[src/rtl/seg_scan_pkg.sv]
// Shared definitions for the seven-segment scan controller.
//   SEG_BLANK : active-low pattern with every segment (and dp) dark
//   SEG_TABLE : active-low {dp,g,f,e,d,c,b,a} patterns for hex digits 0-F,
//               indexed by the digit value (entry 0 is the least significant byte)
//   state_e   : scan FSM states
package seg_scan_pkg;

  localparam logic [7:0] SEG_BLANK = 8'hFF;

  localparam logic [15:0][7:0] SEG_TABLE = {
    8'h8E, 8'h86, 8'hA1, 8'hC6, 8'h83, 8'h88, 8'h90, 8'h80,
    8'hF8, 8'h82, 8'h92, 8'h99, 8'hB0, 8'hA4, 8'hF9, 8'hC0
  };

  typedef enum logic [1:0] {
    IDLE,
    BLANK,
    DRIVE
  } state_e;

endpackage

[src/rtl/seg_scan_timer.sv]
// Slot prescaler for the scan controller. Counts 0..PRESCALE-1 inside each
// digit slot and flags the last blank cycle and the last slot cycle.
//   clk        : system clock
//   rst        : synchronous active-high reset
//   clear      : hold the counter at zero (scanning stopped or about to start)
//   blank_done : high on the final cycle of the blanking gap
//   slot_done  : high on the final cycle of the slot
module seg_scan_timer #(
  parameter int PRESCALE     = 50000,
  parameter int BLANK_CYCLES = 16
) (
  input  logic clk,
  input  logic rst,
  input  logic clear,
  output logic blank_done,
  output logic slot_done
);

  localparam int CNT_W = $clog2(PRESCALE);

  logic [CNT_W-1:0] cnt_q;
  logic [CNT_W-1:0] cnt_d;

  assign blank_done = (cnt_q == CNT_W'(BLANK_CYCLES - 1));
  assign slot_done  = (cnt_q == CNT_W'(PRESCALE - 1));

  always_comb begin
    cnt_d = cnt_q + 1'b1;
    if (clear || slot_done) cnt_d = '0;
  end

  // NOTE: sequential state is updated with non-blocking assignments only, so
  // every flop samples the values from before the edge regardless of order.
  always_ff @(posedge clk) begin
    if (rst) cnt_q <= '0;
    else     cnt_q <= cnt_d;
  end

endmodule

[src/rtl/seg_scan_ctrl.sv]
// Time-multiplexed scan controller for common-anode seven-segment digits.
// Each digit slot is a blanking gap (all anodes off) followed by the drive
// phase of one digit. New values are staged in a pending register and only
// copied into the display shadow at a frame boundary (entry into the blank
// phase of digit 0), so a frame never mixes old and new digits.
//   clk         : system clock
//   rst         : synchronous active-high reset
//   enable      : scanning enabled; low forces the display dark
//   value       : hex digits, value[3:0] is digit 0 (rightmost)
//   dp_mask     : decimal point per digit, 1 = lit
//   lzb         : leading-zero blanking enable
//   load        : capture value/dp_mask into the pending register
//   load_ack    : pulse when pending data is committed to the shadow
//   seg_n       : active-low segments {dp,g,f,e,d,c,b,a}
//   anode_n     : active-low digit select, at most one low
//   frame_start : pulse on the first cycle of the digit-0 slot
module seg_scan_ctrl
  import seg_scan_pkg::*;
#(
  parameter int NUM_DIGITS   = 4,
  parameter int PRESCALE     = 50000,
  parameter int BLANK_CYCLES = 16
) (
  input  logic                    clk,
  input  logic                    rst,
  input  logic                    enable,
  input  logic [4*NUM_DIGITS-1:0] value,
  input  logic [NUM_DIGITS-1:0]   dp_mask,
  input  logic                    lzb,
  input  logic                    load,
  output logic                    load_ack,
  output logic [7:0]              seg_n,
  output logic [NUM_DIGITS-1:0]   anode_n,
  output logic                    frame_start
);

  localparam int IDX_W = (NUM_DIGITS > 1) ? $clog2(NUM_DIGITS) : 1;
  localparam int VAL_W = 4 * NUM_DIGITS;

  state_e                  state_q, state_d;
  logic [IDX_W-1:0]        idx_q, idx_d;
  logic [VAL_W-1:0]        shadow_val_q, shadow_val_d;
  logic [NUM_DIGITS-1:0]   shadow_dp_q, shadow_dp_d;
  logic [VAL_W-1:0]        pend_val_q, pend_val_d;
  logic [NUM_DIGITS-1:0]   pend_dp_q, pend_dp_d;
  logic                    pend_valid_q, pend_valid_d;
  logic [7:0]              seg_n_q, seg_n_d;
  logic [NUM_DIGITS-1:0]   anode_n_q, anode_n_d;
  logic                    frame_start_q, frame_start_d;
  logic                    load_ack_q, load_ack_d;

  logic                    frame_boundary;
  logic                    commit;
  logic                    lz_blank;
  logic [3:0]              nibble;
  logic                    blank_done;
  logic                    slot_done;

  // Counter restarts from zero on the first blank cycle after IDLE.
  seg_scan_timer #(
    .PRESCALE     (PRESCALE),
    .BLANK_CYCLES (BLANK_CYCLES)
  ) u_timer (
    .clk        (clk),
    .rst        (rst),
    .clear      (!enable || (state_q == IDLE)),
    .blank_done (blank_done),
    .slot_done  (slot_done)
  );

  // NOTE: every signal written here gets a default first, so no path leaves
  // a value unassigned and no latch is inferred.
  always_comb begin
    state_d        = state_q;
    idx_d          = idx_q;
    frame_boundary = 1'b0;

    if (!enable) begin
      state_d = IDLE;
    end else begin
      case (state_q)
        IDLE: begin
          state_d        = BLANK;
          idx_d          = '0;
          frame_boundary = 1'b1;
        end
        BLANK: begin
          if (blank_done) state_d = DRIVE;
        end
        DRIVE: begin
          if (slot_done) begin
            state_d = BLANK;
            if (idx_q == IDX_W'(NUM_DIGITS - 1)) begin
              idx_d          = '0;
              frame_boundary = 1'b1;
            end else begin
              idx_d = idx_q + 1'b1;
            end
          end
        end
        default: state_d = IDLE;
      endcase
    end

    // Commit uses pending as it stood before this edge; a coincident load
    // refills pending and waits for the next frame.
    commit       = frame_boundary && pend_valid_q;
    shadow_val_d = commit ? pend_val_q : shadow_val_q;
    shadow_dp_d  = commit ? pend_dp_q  : shadow_dp_q;
    pend_val_d   = load ? value   : pend_val_q;
    pend_dp_d    = load ? dp_mask : pend_dp_q;
    pend_valid_d = load ? 1'b1 : (commit ? 1'b0 : pend_valid_q);

    frame_start_d = frame_boundary;
    load_ack_d    = commit;

    // DRIVE is never entered on a commit edge, so the current shadow is the
    // one being displayed. A digit is a leading zero when it and every digit
    // above it are zero; digit 0 is always shown.
    nibble   = shadow_val_q[{idx_d, 2'b00} +: 4];
    lz_blank = lzb && (idx_d != '0) && ((shadow_val_q >> {idx_d, 2'b00}) == '0);

    seg_n_d   = SEG_BLANK;
    anode_n_d = '1;
    if (state_d == DRIVE) begin
      anode_n_d = ~(NUM_DIGITS'(1) << idx_d);
      seg_n_d   = lz_blank ? SEG_BLANK : SEG_TABLE[nibble];
      if (shadow_dp_q[idx_d]) seg_n_d[7] = 1'b0;
    end
  end

  // NOTE: shadow and pending are plain registers, not a memory, so they are
  // cleared by reset along with the rest; a reset drops any pending load.
  always_ff @(posedge clk) begin
    if (rst) begin
      state_q       <= IDLE;
      idx_q         <= '0;
      shadow_val_q  <= '0;
      shadow_dp_q   <= '0;
      pend_val_q    <= '0;
      pend_dp_q     <= '0;
      pend_valid_q  <= 1'b0;
      seg_n_q       <= SEG_BLANK;
      anode_n_q     <= '1;
      frame_start_q <= 1'b0;
      load_ack_q    <= 1'b0;
    end else begin
      state_q       <= state_d;
      idx_q         <= idx_d;
      shadow_val_q  <= shadow_val_d;
      shadow_dp_q   <= shadow_dp_d;
      pend_val_q    <= pend_val_d;
      pend_dp_q     <= pend_dp_d;
      pend_valid_q  <= pend_valid_d;
      seg_n_q       <= seg_n_d;
      anode_n_q     <= anode_n_d;
      frame_start_q <= frame_start_d;
      load_ack_q    <= load_ack_d;
    end
  end

  assign seg_n       = seg_n_q;
  assign anode_n     = anode_n_q;
  assign frame_start = frame_start_q;
  assign load_ack    = load_ack_q;

endmodule

[config.mk]
export PLATFORM = asap7
export DESIGN_NAME = seg_scan_ctrl
export DESIGN_NICKNAME = d
export VERILOG_FILES = /design/src/rtl/seg_scan_pkg.sv /design/src/rtl/seg_scan_timer.sv /design/src/rtl/seg_scan_ctrl.sv
export SDC_FILE = /design/constraint.sdc
export NUM_CORES = 1
export LEC_CHECK = 0
export BUFFER_PORTS_ARGS = -buffer_cell BUFx2_ASAP7_75t_R
export CAP_MARGIN = 20
export CORE_AREA = 1 1 8.4 14.1
export CORNER = WC
export CTS_BUF_LIST = BUFx8_ASAP7_75t_R BUFx16f_ASAP7_75t_R
export DETAILED_ROUTE_END_ITERATION = 10
export DIE_AREA = 0 0 9.4 15.1
export MAX_ROUTING_LAYER = M5
export PLACE_DENSITY = 0.8
export SYNTH_ARGS = -nofsm -noshare
export SYNTH_HDL_FRONTEND = slang
export SYNTH_SLANG_ARGS = --single-unit
[constraint.sdc]
# times in ps, capacitances in fF
create_clock -name clk -period 740 [get_ports clk]
set_input_delay 37 -clock clk [delete_from_list [all_inputs] [get_ports clk]]
set_output_delay 37 -clock clk [all_outputs]
set_load 1 [all_outputs]
==> reports/qor.yml, run 1 <==
initial_core_util_pct: 57.41
cts_num_sinks: 75
syn_avg_cell_area_um2: 0.1259
clk_pin_slew_ps: 26
crit_chain: "OR4x1, OR4x1, OR5x1, NAND2x2, BUFx2, NOR3x1, OA211x2, AND3x1, OR4x2"
viasPerCell: 6.284
wl_m2_um: 278
die_area_um2: 141.9
dp_cells: 513
ctsHtreeMaxLevel: 3
layout-drive-gt1-share_pct: 35.78
grt.total_usage_pct: 9.442
setup_slack_ps: 54.64
hold_path_startpoint: "value[13]"
syn_nets: 459
fin_cells: 532
max_slew.worst_pin.slew_ps: 185.8
finalSetupViolations: 0
r2r_end: "seg_n[0]$_SDFF_PP1_"
fin_nets: 456
post-place-ws_ps: 68.00
cts_setup_buffers: 0
whs_ps: 7.193
m3_length_um: 459
max_freq_ghz: 1.459
min_period_ps: 685.4
skew_ps: 4.732
root_buffer: "BUFx8"
setup_tns_ps: 0
worst_path_largest_cell_delay_ps: 113
first_pass_iters: 4
critPathSlowestCell: "OR5x1"
area.growth.synth_to_final_pct: 8.271
wl_per_cell_um: 1.509
grt_max_degree: 45
reg2reg_setup_slack_ps: 55
synth_top_area_share_pct: 40.02
r2r-start: "u_timer.cnt_q[2]$_SDFF_PP0_"
worstPathRequired_ps: 810
yosysSeqAreaShare_pct: 40.02
route.m4.wl_um: 34
diodes: 0
yosys-top-cells-area: "DFFHQNx1, NAND2x1, OA211x2"
post-route-util_pct: 62.16
status: "finished, final reports clean"
p_per_area_nw_per_um2: 3417
core_area_um2: 95.18
synth_flop_cell: "DFFHQNx1"
num_vias: 3343
cts_tree: "done"
end_kind: "register"
yosysTopAreaCell: "DFFHQNx1"
grt_pass1_wl_um: 1332
clk_path_buf_depth: 2
maxCapViolCount: 0
grt_pass1_vias: 3180
rr_worst_depth: 9
cp-start-kind: "register"
holdPathStages: 2
ant_nets: 0
fin_crit_sh_pct: 92.62
place_hpwl_um: 609.1
rsz0062_at_grt: "no"
routed_wl_um: 803
synth_area_um2: 54.65
postCtsHoldBufs: 2
drtIter0Drc: 79
ys_warn_count: 1
io_pins: 39
crit_family: "simple AND/OR/NAND/NOR gates"
crit_path_frequent_cell: "OR4x1"
synthArstFlopShare_pct: 0
portBuffers: 38
worstPathMaxFanout: 8
maxSlewHeadroom_pct: 41.93
hold_path.class: "input pin to register"
die_height_um: 15.10
finalMaxSlewViolations: 0
hold_end: "pend_val_q[13]$_SDFFE_PP0P_"
insertion_delay_ps: 77
post-synth-top-count-cell: "DFFHQNx1"
netlist-cell-type-count: 35
p_leak_nw: 731.2
post_cts_resized: 0
rows: 48
cp.buffers_inverters: 1
synth_seq_cells: 75
die_w_um: 9.400
hold_viol: 0
irDropWorstVdd_v: 0.0009343
syn_inst: 434
place.gp.congestion: 0.5517
critPathArrivalTime_ps: 755
yosys-top-cells-count: "DFFHQNx1, NAND2x1, BUFx2, OA211x2, INVx1"
drc_errors: 0
cts_buffers: 9
critPathKind: "register to register"
gr-total-overflow: 0
## cell type report
cell class / count / area (um^2)
Clock inverter: 6 / 1.064
Sequential cell: 75 / 21.87
Multi-Input combinational cell: 251 / 26.01
Tap cell: 96 / 2.799
Clock buffer: 10 / 1.895
Inverter: 46 / 2.027
Timing Repair Buffer: 48 / 3.499
Fill cell: 491 / 36.01
## sequential cells by signal, indices dropped and copies added, names as in the netlist
name	count
seg_n	8
u_timer.cnt_q	16
pend_dp_q	4
shadow_val_q	16
pend_valid_q	1
state_q	2
shadow_dp_q	4
load_ack	1
idx_q	2
pend_val_q	16
frame_start	1
anode_n	4
## cells in the final DEF, fill, tap and decap left out, types with 7 or more instances in the layout
master,count
AND2x2,16
DFFHQNx1,75
AND4x1,9
BUFx2,48
AO21x1,15
OR2x2,7
BUFx8,9
OA211x2,47
NAND2x1,69
AND3x1,26
OR3x1,10
INVx1,45
## worst register-to-register path, stage delays in order, from the launching register on
cell,delay [ps]
DFFHQNx1,103
OR4x1,89
OR4x1,69
OR5x1,114
NAND2x2,58
BUFx2,57
NOR3x1,33
OA211x2,60
AND3x1,30
OR4x2,66
## per-layer routing
layer	vias to the layer above	global-route usage (%)	share of wire, %
M5	0	3.251	3.7
M4	30	2.319	4.2
M7	-	-	0
M3	103	16.56	57
M6	0	-	0
M1	1440	-	-
M2	1770	12.79	35
## worst max path at each step
stage	cells after the start	startpoint	endpoint
finish	9	u_timer.cnt_q[2]$_SDFF_PP0_	seg_n[0]$_SDFF_PP1_
global route	9	u_timer.cnt_q[2]$_SDFF_PP0_	seg_n[0]$_SDFF_PP1_
CTS	9	u_timer.cnt_q[2]$_SDFF_PP0_	seg_n[0]$_SDFF_PP1_
detailed placement	9	u_timer.cnt_q[2]$_SDFF_PP0_	seg_n[2]$_SDFF_PP1_
global placement	9	u_timer.cnt_q[2]$_SDFF_PP0_	seg_n[0]$_SDFF_PP1_
floorplan	10	u_timer.cnt_q[1]$_SDFF_PP0_	seg_n[3]$_SDFF_PP1_
## cells by family after synthesis
| group | synth area share, % |
|---|---|
| adders and majority gates | 0.2401 |
| buffers and inverters | 12.38 |
| and+or+nand+nor | 26.20 |
| DFF | 40.02 |
| AOI/OAI and AO/OA | 20.28 |
| xor gates and xnor gates | 0.8805 |
## power breakdown
group	leakage [nW]	switching, W	internal [W]
clock	47.7	0.0000389	0.0000439
combinational	475	0.00000778	0.00000966
sequential	209	0.00000270	0.0000984
## metrics by stage
| stage | instance area (um^2) | total power [W] |
|---|---|---|
| final | 59.17 | 0.0002022 |
| after floorplan | 54.65 | 0.0001222 |
| after CTS | 59.09 | 0.0002030 |
| after global placement | 55.99 | 0.0001218 |
| after global routing | 59.17 | 0.0002073 |
| after detailed placement | 55.99 | 0.0001222 |
(Power assumes the default switching activity.)
==> inputs of run 2 (changes only) <==
Settings changed: CORE_AREA 1 1 8.4 14.1 to 1 1 10.8 11, DIE_AREA 0 0 9.4 15.1 to 0 0 11.8 12.
==> run 2 against run 1 <==
  * Maximum frequency down 0.66%
  * Cell count down 5.5%
  * Largest cell class unchanged
  * Cell area down 2.6%
  * First-iteration DRC count up 22%
  * Largest power group unchanged
  * Clock power down 6.6%
  * Combinational power about the same
  * Register-to-register slack worse by 5 ps
  * Hold slack worse by 4.2 ps
  * Critical path type unchanged
  * Die area down 0.24%
  * Sequential power about the same
  * Flip-flop and latch count unchanged
==> reports/qor.yml, run 2 (same netlist as run 1, synthesis figures left out) <==
r2r-start: "u_timer.cnt_q[2]$_SDFF_PP0_"
core_area_um2: 95.00  # -0.18%
wl_per_cell_um: 1.531  # +1.4%
fin_nets: 453  # -0.66%
critPathKind: "register to register"
end_kind: "register"
clk_pin_slew_ps: 24  # -3 ps
cts_setup_buffers: 0  # unchanged
fin_crit_sh_pct: 93.23  # +0.62 points
root_buffer: "BUFx8"
ant_nets: 0  # unchanged
p_seq_share_pct: 51.6  # +1.5 points
min_period_ps: 689.9  # +4.554 ps
finalSetupViolations: 0  # unchanged
routed_wl_um: 770  # -4.1%
m3_length_um: 366  # -20%
gr-total-overflow: 0  # unchanged
power.share.clock_pct: 39.4  # -1.6 points
cts_tree: "done"
cp-endpoint: "seg_n[3]$_SDFF_PP1_"
p_int_w: 0.0001526  # +0.40%
worstPathRequired_ps: 810  # about the same
die_w_um: 11.80  # +26%
worstPathMaxFanout: 12  # +4
grt_max_degree: 45  # unchanged
route.m4.wl_um: 49  # +44%
r2r_end: "seg_n[3]$_SDFF_PP1_"
pwr-share-comb_pct: 9.0  # about the same
post_cts_resized: 0  # unchanged
maxCapViolCount: 0  # unchanged
post-place-ws_ps: 53.08  # -14.92 ps
multiInputGateArea_um2: 26.01  # unchanged
p_sw_w: 0.00004326  # -12%
grt_pass1_wl_um: 1323  # -0.68%
max_slew.worst_pin.slew_ps: 241.0  # +55.22 ps
hold_path.class: "input pin to register"
num_vias: 3340  # -0.090%
status: "finished, final reports clean"
diodes: 0  # unchanged
area.growth.synth_to_final_pct: 5.416
critPathArrivalTime_ps: 760  # +5 ps
final-seq-area_um2: 21.87  # unchanged
setup_tns_ps: 0  # unchanged
p_leak_nw: 723.4  # -1.1%
cts_buffers: 9  # unchanged
whs_ps: 2.974  # -4.219 ps
layout-drive-gt1-share_pct: 35.03  # -0.75 points
layout_commonest_cell: "DFFHQNx1"
irDropWorstVdd_v: 0.001200  # +28%
viasPerCell: 6.640  # +5.7%
hold_viol: 0  # unchanged
cts_num_sinks: 75  # unchanged
drc_errors: 0  # unchanged
reg2reg_setup_slack_ps: 50  # -5 ps
place.gp.congestion: 0.5887  # +6.7%
skew_ps: 4.862  # +0.1301 ps
top_regs: "pend_val_q: 16 flops, shadow_val_q: 16 flops, u_timer.cnt_q: 16 flops"
rr_worst_depth: 8  # -1
final_cell_mix: "DFFHQNx1, NAND2x1, OA211x2"
rsz0062_at_grt: "no"
first_pass_iters: 4  # unchanged
wl_m2_um: 335  # +21%
max_freq_ghz: 1.449  # -0.66%
grt_pass1_vias: 3062  # -3.7%
cp-start-kind: "register"
ctsHtreeMaxLevel: 3  # unchanged
rows: 36  # -25%
setup_slack_ps: 50.08  # -4.554 ps
io_pins: 39  # unchanged
grt.total_usage_pct: 9.075  # -0.37 points
nFillCells: 505  # +2.9%
initial_core_util_pct: 57.52  # +0.11 points
insertion_delay_ps: 76  # about the same
clk_path_buf_depth: 2  # unchanged
die_area_um2: 141.6  # -0.24%
maxSlewHeadroom_pct: 24.68  # -17 points
drtIter0Drc: 96  # +22%
crit_path_start: "u_timer.cnt_q[2]$_SDFF_PP0_"
portBuffers: 38  # unchanged
postCtsHoldBufs: 2  # unchanged
place_hpwl_um: 582.3  # -4.4%
swShare_pct: 22.00  # -2.4 points
die_height_um: 12  # -21%
finalMaxSlewViolations: 0  # unchanged
p_per_area_nw_per_um2: 3413  # -0.12%
-- run 2: power groups by stage --
stage | combinational (W) | clock, W | sequential, W
after global routing | 0.0000188 | 0.0000808 | 0.000102
final | 0.0000178 | 0.0000774 | 0.000101
after global placement | 0.0000174 | 0 | 0.000105
after detailed placement | 0.0000176 | 0 | 0.000105
after CTS | 0.0000178 | 0.0000782 | 0.000102
after floorplan | 0.0000180 | 0 | 0.000104
-- run 2: routing by layer --
layer  part of all wire (%)  vias to the layer above  global-route usage [%]
M1                        -                     1432                       -
M2                       44                     1750                   16.63
M3                       48                      139                   12.60
M4                      6.4                       19                   2.517
M5                      2.5                        0                   2.626
M6                        0                        0                       -
M7                        0                        -                       -
-- run 2: area by class of cell --
cell class / count / share of cell area (%)
multi-input cells: 251 / 45.15
flip-flops and latches: 75 / 37.97
repair buffers: 45 / 5.695
well taps: 72 / 3.645
clock buffers: 11 / 3.594
inverters: 46 / 3.518
clock inverters: 3 / 0.4303
-- run 2: worst max-delay path: stages, from the launching register on --
cell and delay [ps]:
DFFHQNx1 102, OR4x1 90, OR4x1 67, OR5x1 111, NAND2x2 70, OAI21x1 54, NAND2x1 68, XNOR2x2 71
AO221x2 50
-- run 2: how the worst min path moves through the flow --
stage | from | to | slack, ps | depth (start not counted)
finish | rst | frame_start$_SDFF_PP0_ | 3 | 3
global route | rst | frame_start$_SDFF_PP0_ | 2 | 3
CTS | rst | frame_start$_SDFF_PP0_ | 2 | 3
detailed placement | rst | frame_start$_SDFF_PP0_ | 64 | 2
global placement | rst | frame_start$_SDFF_PP0_ | 63 | 2
floorplan | rst | frame_start$_SDFF_PP0_ | 32 | 1
-- run 2: per-stage QoR --
stage                     total power (W)  cell area (um^2)  util, %  instances
after floorplan                 0.0001222             54.65        -        434
after global placement          0.0001219             55.14    58.04        487
after detailed placement        0.0001222             55.14    58.04        487
after CTS                       0.0001975             57.61    60.64        503
after global routing            0.0002013             57.61    60.64        503
final                           0.0001966             57.61    60.64        503
==> inputs of run 3 (changes only) <==
Settings changed: ABC_AREA set to 1, CORE_AREA 1 1 10.8 11 to 1 1 11 11.2, DIE_AREA 0 0 11.8 12 to 0 0 12 12.2, PLACE_DENSITY 0.8 to 0.82.
==> run 3 against run 2 <==
  * Die area up 3.4%
  * Cell count grew 20%
  * Clock-buffer cell count unchanged
  * Maximum frequency grew 4.9%
  * Highest routed layer unchanged
  * Flip-flop and latch count unchanged
  * Largest cell class unchanged
  * Via count is 11% higher
==> reports/qor.yml, run 3 <==
syn_nets: 520  # +13%
power.share.clock_pct: 39.4  # about the same
fin_nets: 549  # +21%
cts_num_sinks: 75  # unchanged
die_height_um: 12.20  # +1.7%
skew_ps: 4.941  # +0.07933 ps
hold_viol: 0  # unchanged
cts_buffers: 9  # unchanged
yosysSeqAreaShare_pct: 37.22  # -2.8 points
yosys-top-cells-count: "INVx1, DFFHQNx1, NAND2x1, OA21x2, BUFx2"
layout-drive-gt1-share_pct: 31.82  # -3.2 points
post_cts_resized: 0  # unchanged
diodes: 0  # unchanged
synth_top_area_share_pct: 37.22  # -2.8 points
layout_commonest_cell: "INVx1"
place_hpwl_um: 652.6  # +12%
grt_max_degree: 42  # -6.7%
fin_crit_sh_pct: 88.90  # -4.3 points
syn_inst: 495  # +14%
crit_chain: "INVx2, NOR2x2, NAND2x2, NOR2x2, NAND2x2, OAI21x1, OAI21x1, BUFx2, NOR2x2, OAI21x1, NAND2x2, NOR2x1, NAND2x1, OAI21x1, OAI21x1"
post-synth-top-count-cell: "INVx1"
post-place-ws_ps: 85.27  # +32.19 ps
setup_slack_ps: 82.12  # +32.04 ps
crit_path_frequent_cell: "OAI21x1"
die_area_um2: 146.4  # +3.4%
die_w_um: 12  # +1.7%
rsz0062_at_grt: "no"
route.m4.wl_um: 44  # -10%
portBuffers: 38  # unchanged
io_pins: 39  # unchanged
insertion_delay_ps: 77  # about the same
grt.total_usage_pct: 9.790  # +0.71 points
crit_family: "simple AND/OR/NAND/NOR gates"
p_per_area_nw_per_um2: 3176  # -6.9%
irDropWorstVdd_v: 0.001286  # +7.2%
yosys-top-cells-area: "DFFHQNx1, NAND2x1, OA21x2"
finalMaxSlewViolations: 0  # unchanged
synthArstFlopShare_pct: 0  # unchanged
netlist-cell-type-count: 28  # -20%
ant_nets: 0  # unchanged
max_freq_ghz: 1.520  # +4.9%
drtIter0Drc: 109  # +14%
wl_per_cell_um: 1.410  # -7.9%
ctsHtreeMaxLevel: 3  # unchanged
crit_path_start: "u_timer.cnt_q[7]$_SDFF_PP0_"
routed_wl_um: 849  # +10%
area.growth.synth_to_final_pct: 9.877
p_leak_nw: 793.4  # +9.7%
cts_setup_buffers: 0  # unchanged
clk_path_buf_depth: 2  # unchanged
end_kind: "register"
grt_pass1_vias: 3573  # +17%
cp.buffers_inverters: 2  # +2
setup_tns_ps: 0  # unchanged
first_pass_iters: 2  # -2
grt_pass1_wl_um: 1485  # +12%
critPathArrivalTime_ps: 712  # -48 ps
critPathKind: "register to register"
core_area_um2: 99.26  # +4.5%
postCtsHoldBufs: 13  # +11
hold_path.class: "input pin to register"
finalSetupViolations: 0  # unchanged
min_period_ps: 657.9  # -32.04 ps
status: "finished, final reports clean"
m3_length_um: 408  # +11%
p_seq_share_pct: 49.2  # -2.4 points
final_cell_mix: "INVx1, DFFHQNx1, NAND2x1"
critPathSlowestCell: "DFFHQNx1"
p_int_w: 0.0001576  # +3.3%
place.gp.congestion: 0.5895  # +0.14%
clk_pin_slew_ps: 24  # about the same
maxCapViolCount: 0  # unchanged
wl_m2_um: 371  # +11%
hold_path_startpoint: "rst"
synth_seq_cells: 75  # unchanged
top_regs: "pend_val_q: 16 flops, shadow_val_q: 16 flops, u_timer.cnt_q: 16 flops"
pwr-share-comb_pct: 11.3  # +2.3 points
max_slew.worst_pin.slew_ps: 251.6  # +10.61 ps
worst_path_largest_cell_delay_ps: 101  # -10 ps
r2r-start: "u_timer.cnt_q[7]$_SDFF_PP0_"
num_vias: 3700  # +11%
gr-total-overflow: 0  # unchanged
rows: 37  # +2.8%
p_sw_w: 0.00004662  # +7.8%
synth_area_um2: 58.76  # +7.5%
root_buffer: "BUFx8"
syn_avg_cell_area_um2: 0.1187  # -5.7%
initial_core_util_pct: 59.19  # +1.7 points
cp-start-kind: "register"
yosysTopAreaCell: "DFFHQNx1"
swShare_pct: 22.74  # +0.74 points
ys_warn_count: 1  # unchanged
worstPathMaxFanout: 12  # unchanged
drc_errors: 0  # unchanged
worstPathRequired_ps: 794  # -16 ps
viasPerCell: 6.146  # -7.4%
cts_tree: "done"
synth_flop_cell: "DFFHQNx1"
maxSlewHeadroom_pct: 21.36  # -3.3 points
[run 3: changes by cell type after synthesis, moves of 8 or more]
cell	previous run	this run
INVx1	46	83
OA21x2	6	41
NOR2x1	2	33
OA211x2	47	20
BUFx2	56	35
AOI21x1	1	21
OAI21x1	6	25
NOR2x2	0	9
AND3x1	26	18
[run 3: worst register-to-register path, stage by stage (launching register included)]
cell and delay [ps]:
DFFHQNx1 101, INVx2 32, NOR2x2 23, NAND2x2 20, NOR2x2 24, NAND2x2 20
OAI21x1 56, OAI21x1 93, BUFx2 68, NOR2x2 17, OAI21x1 23, NAND2x2 49
NOR2x1 39, NAND2x1 28, OAI21x1 23, OAI21x1 19
[run 3: logic make-up after synthesis]
logic type	count (synthesis)	synth area share, %
and+or+nand+nor	172	28.34
buffers and inverters	125	11.51
AOI/OAI and AO/OA	122	22.66
DFF	75	37.22
xor gates and xnor gates	1	0.2730
[run 3: path summary, 6_finish.rpt]
check	depth (start not counted)	slack (ps)	end
worst min-delay path	3	13	idx_q[1]$_SDFF_PP0_
worst min register to register	1	91	u_timer.cnt_q[14]$_SDFF_PP0_
worst max register to register	15	82	seg_n[3]$_SDFF_PP1_
worst max-delay path	15	82	seg_n[3]$_SDFF_PP1_
[run 3: cell type report]
class / instances / area (um^2)
Sequential cell: 75 / 21.87
Inverter: 87 / 3.864
Tap cell: 74 / 2.158
Clock inverter: 4 / 0.2479
Timing Repair Buffer: 56 / 4.082
Clock buffer: 11 / 2.216
Multi-Input combinational cell: 295 / 30.12
Fill cell: 534 / 34.70
[run 3: metal layers]
metal | track usage [%] | part of all wire [%] | vias to the layer above
M1 | - | - | 1608
M2 | 17.07 | 44 | 1945
M3 | 14.99 | 48 | 118
M4 | 2.085 | 5.2 | 29
M5 | 2.530 | 2.8 | 0
M6 | - | 0 | 0
M7 | - | 0 | -
[run 3: stage by stage]
step / total power (W) / hold WS (ps) / util, % / area [um^2] / instances
after floorplan: 0.0001241 / 32.27 / - / 58.76 / 495
after global placement: 0.0001260 / 74.38 / 61.60 / 61.15 / 574
after detailed placement: 0.0001263 / 73.51 / 61.60 / 61.15 / 574
after CTS: 0.0002059 / 12.56 / 65.04 / 64.56 / 602
after global routing: 0.0002104 / 11.97 / 65.04 / 64.56 / 602
final: 0.0002051 / 12.71 / 65.04 / 64.56 / 602
[run 3: power groups by stage]
stage	sequential, W	clock [W]	combinational, W
6_report	0.000101	0.0000808	0.0000233
5_1_grt	0.000101	0.0000847	0.0000246
4_1_cts	0.000101	0.0000816	0.0000233
3_5_place_dp	0.000104	0	0.0000223
3_3_place_gp	0.000104	0	0.0000220
2_1_floorplan	0.000104	0	0.0000204
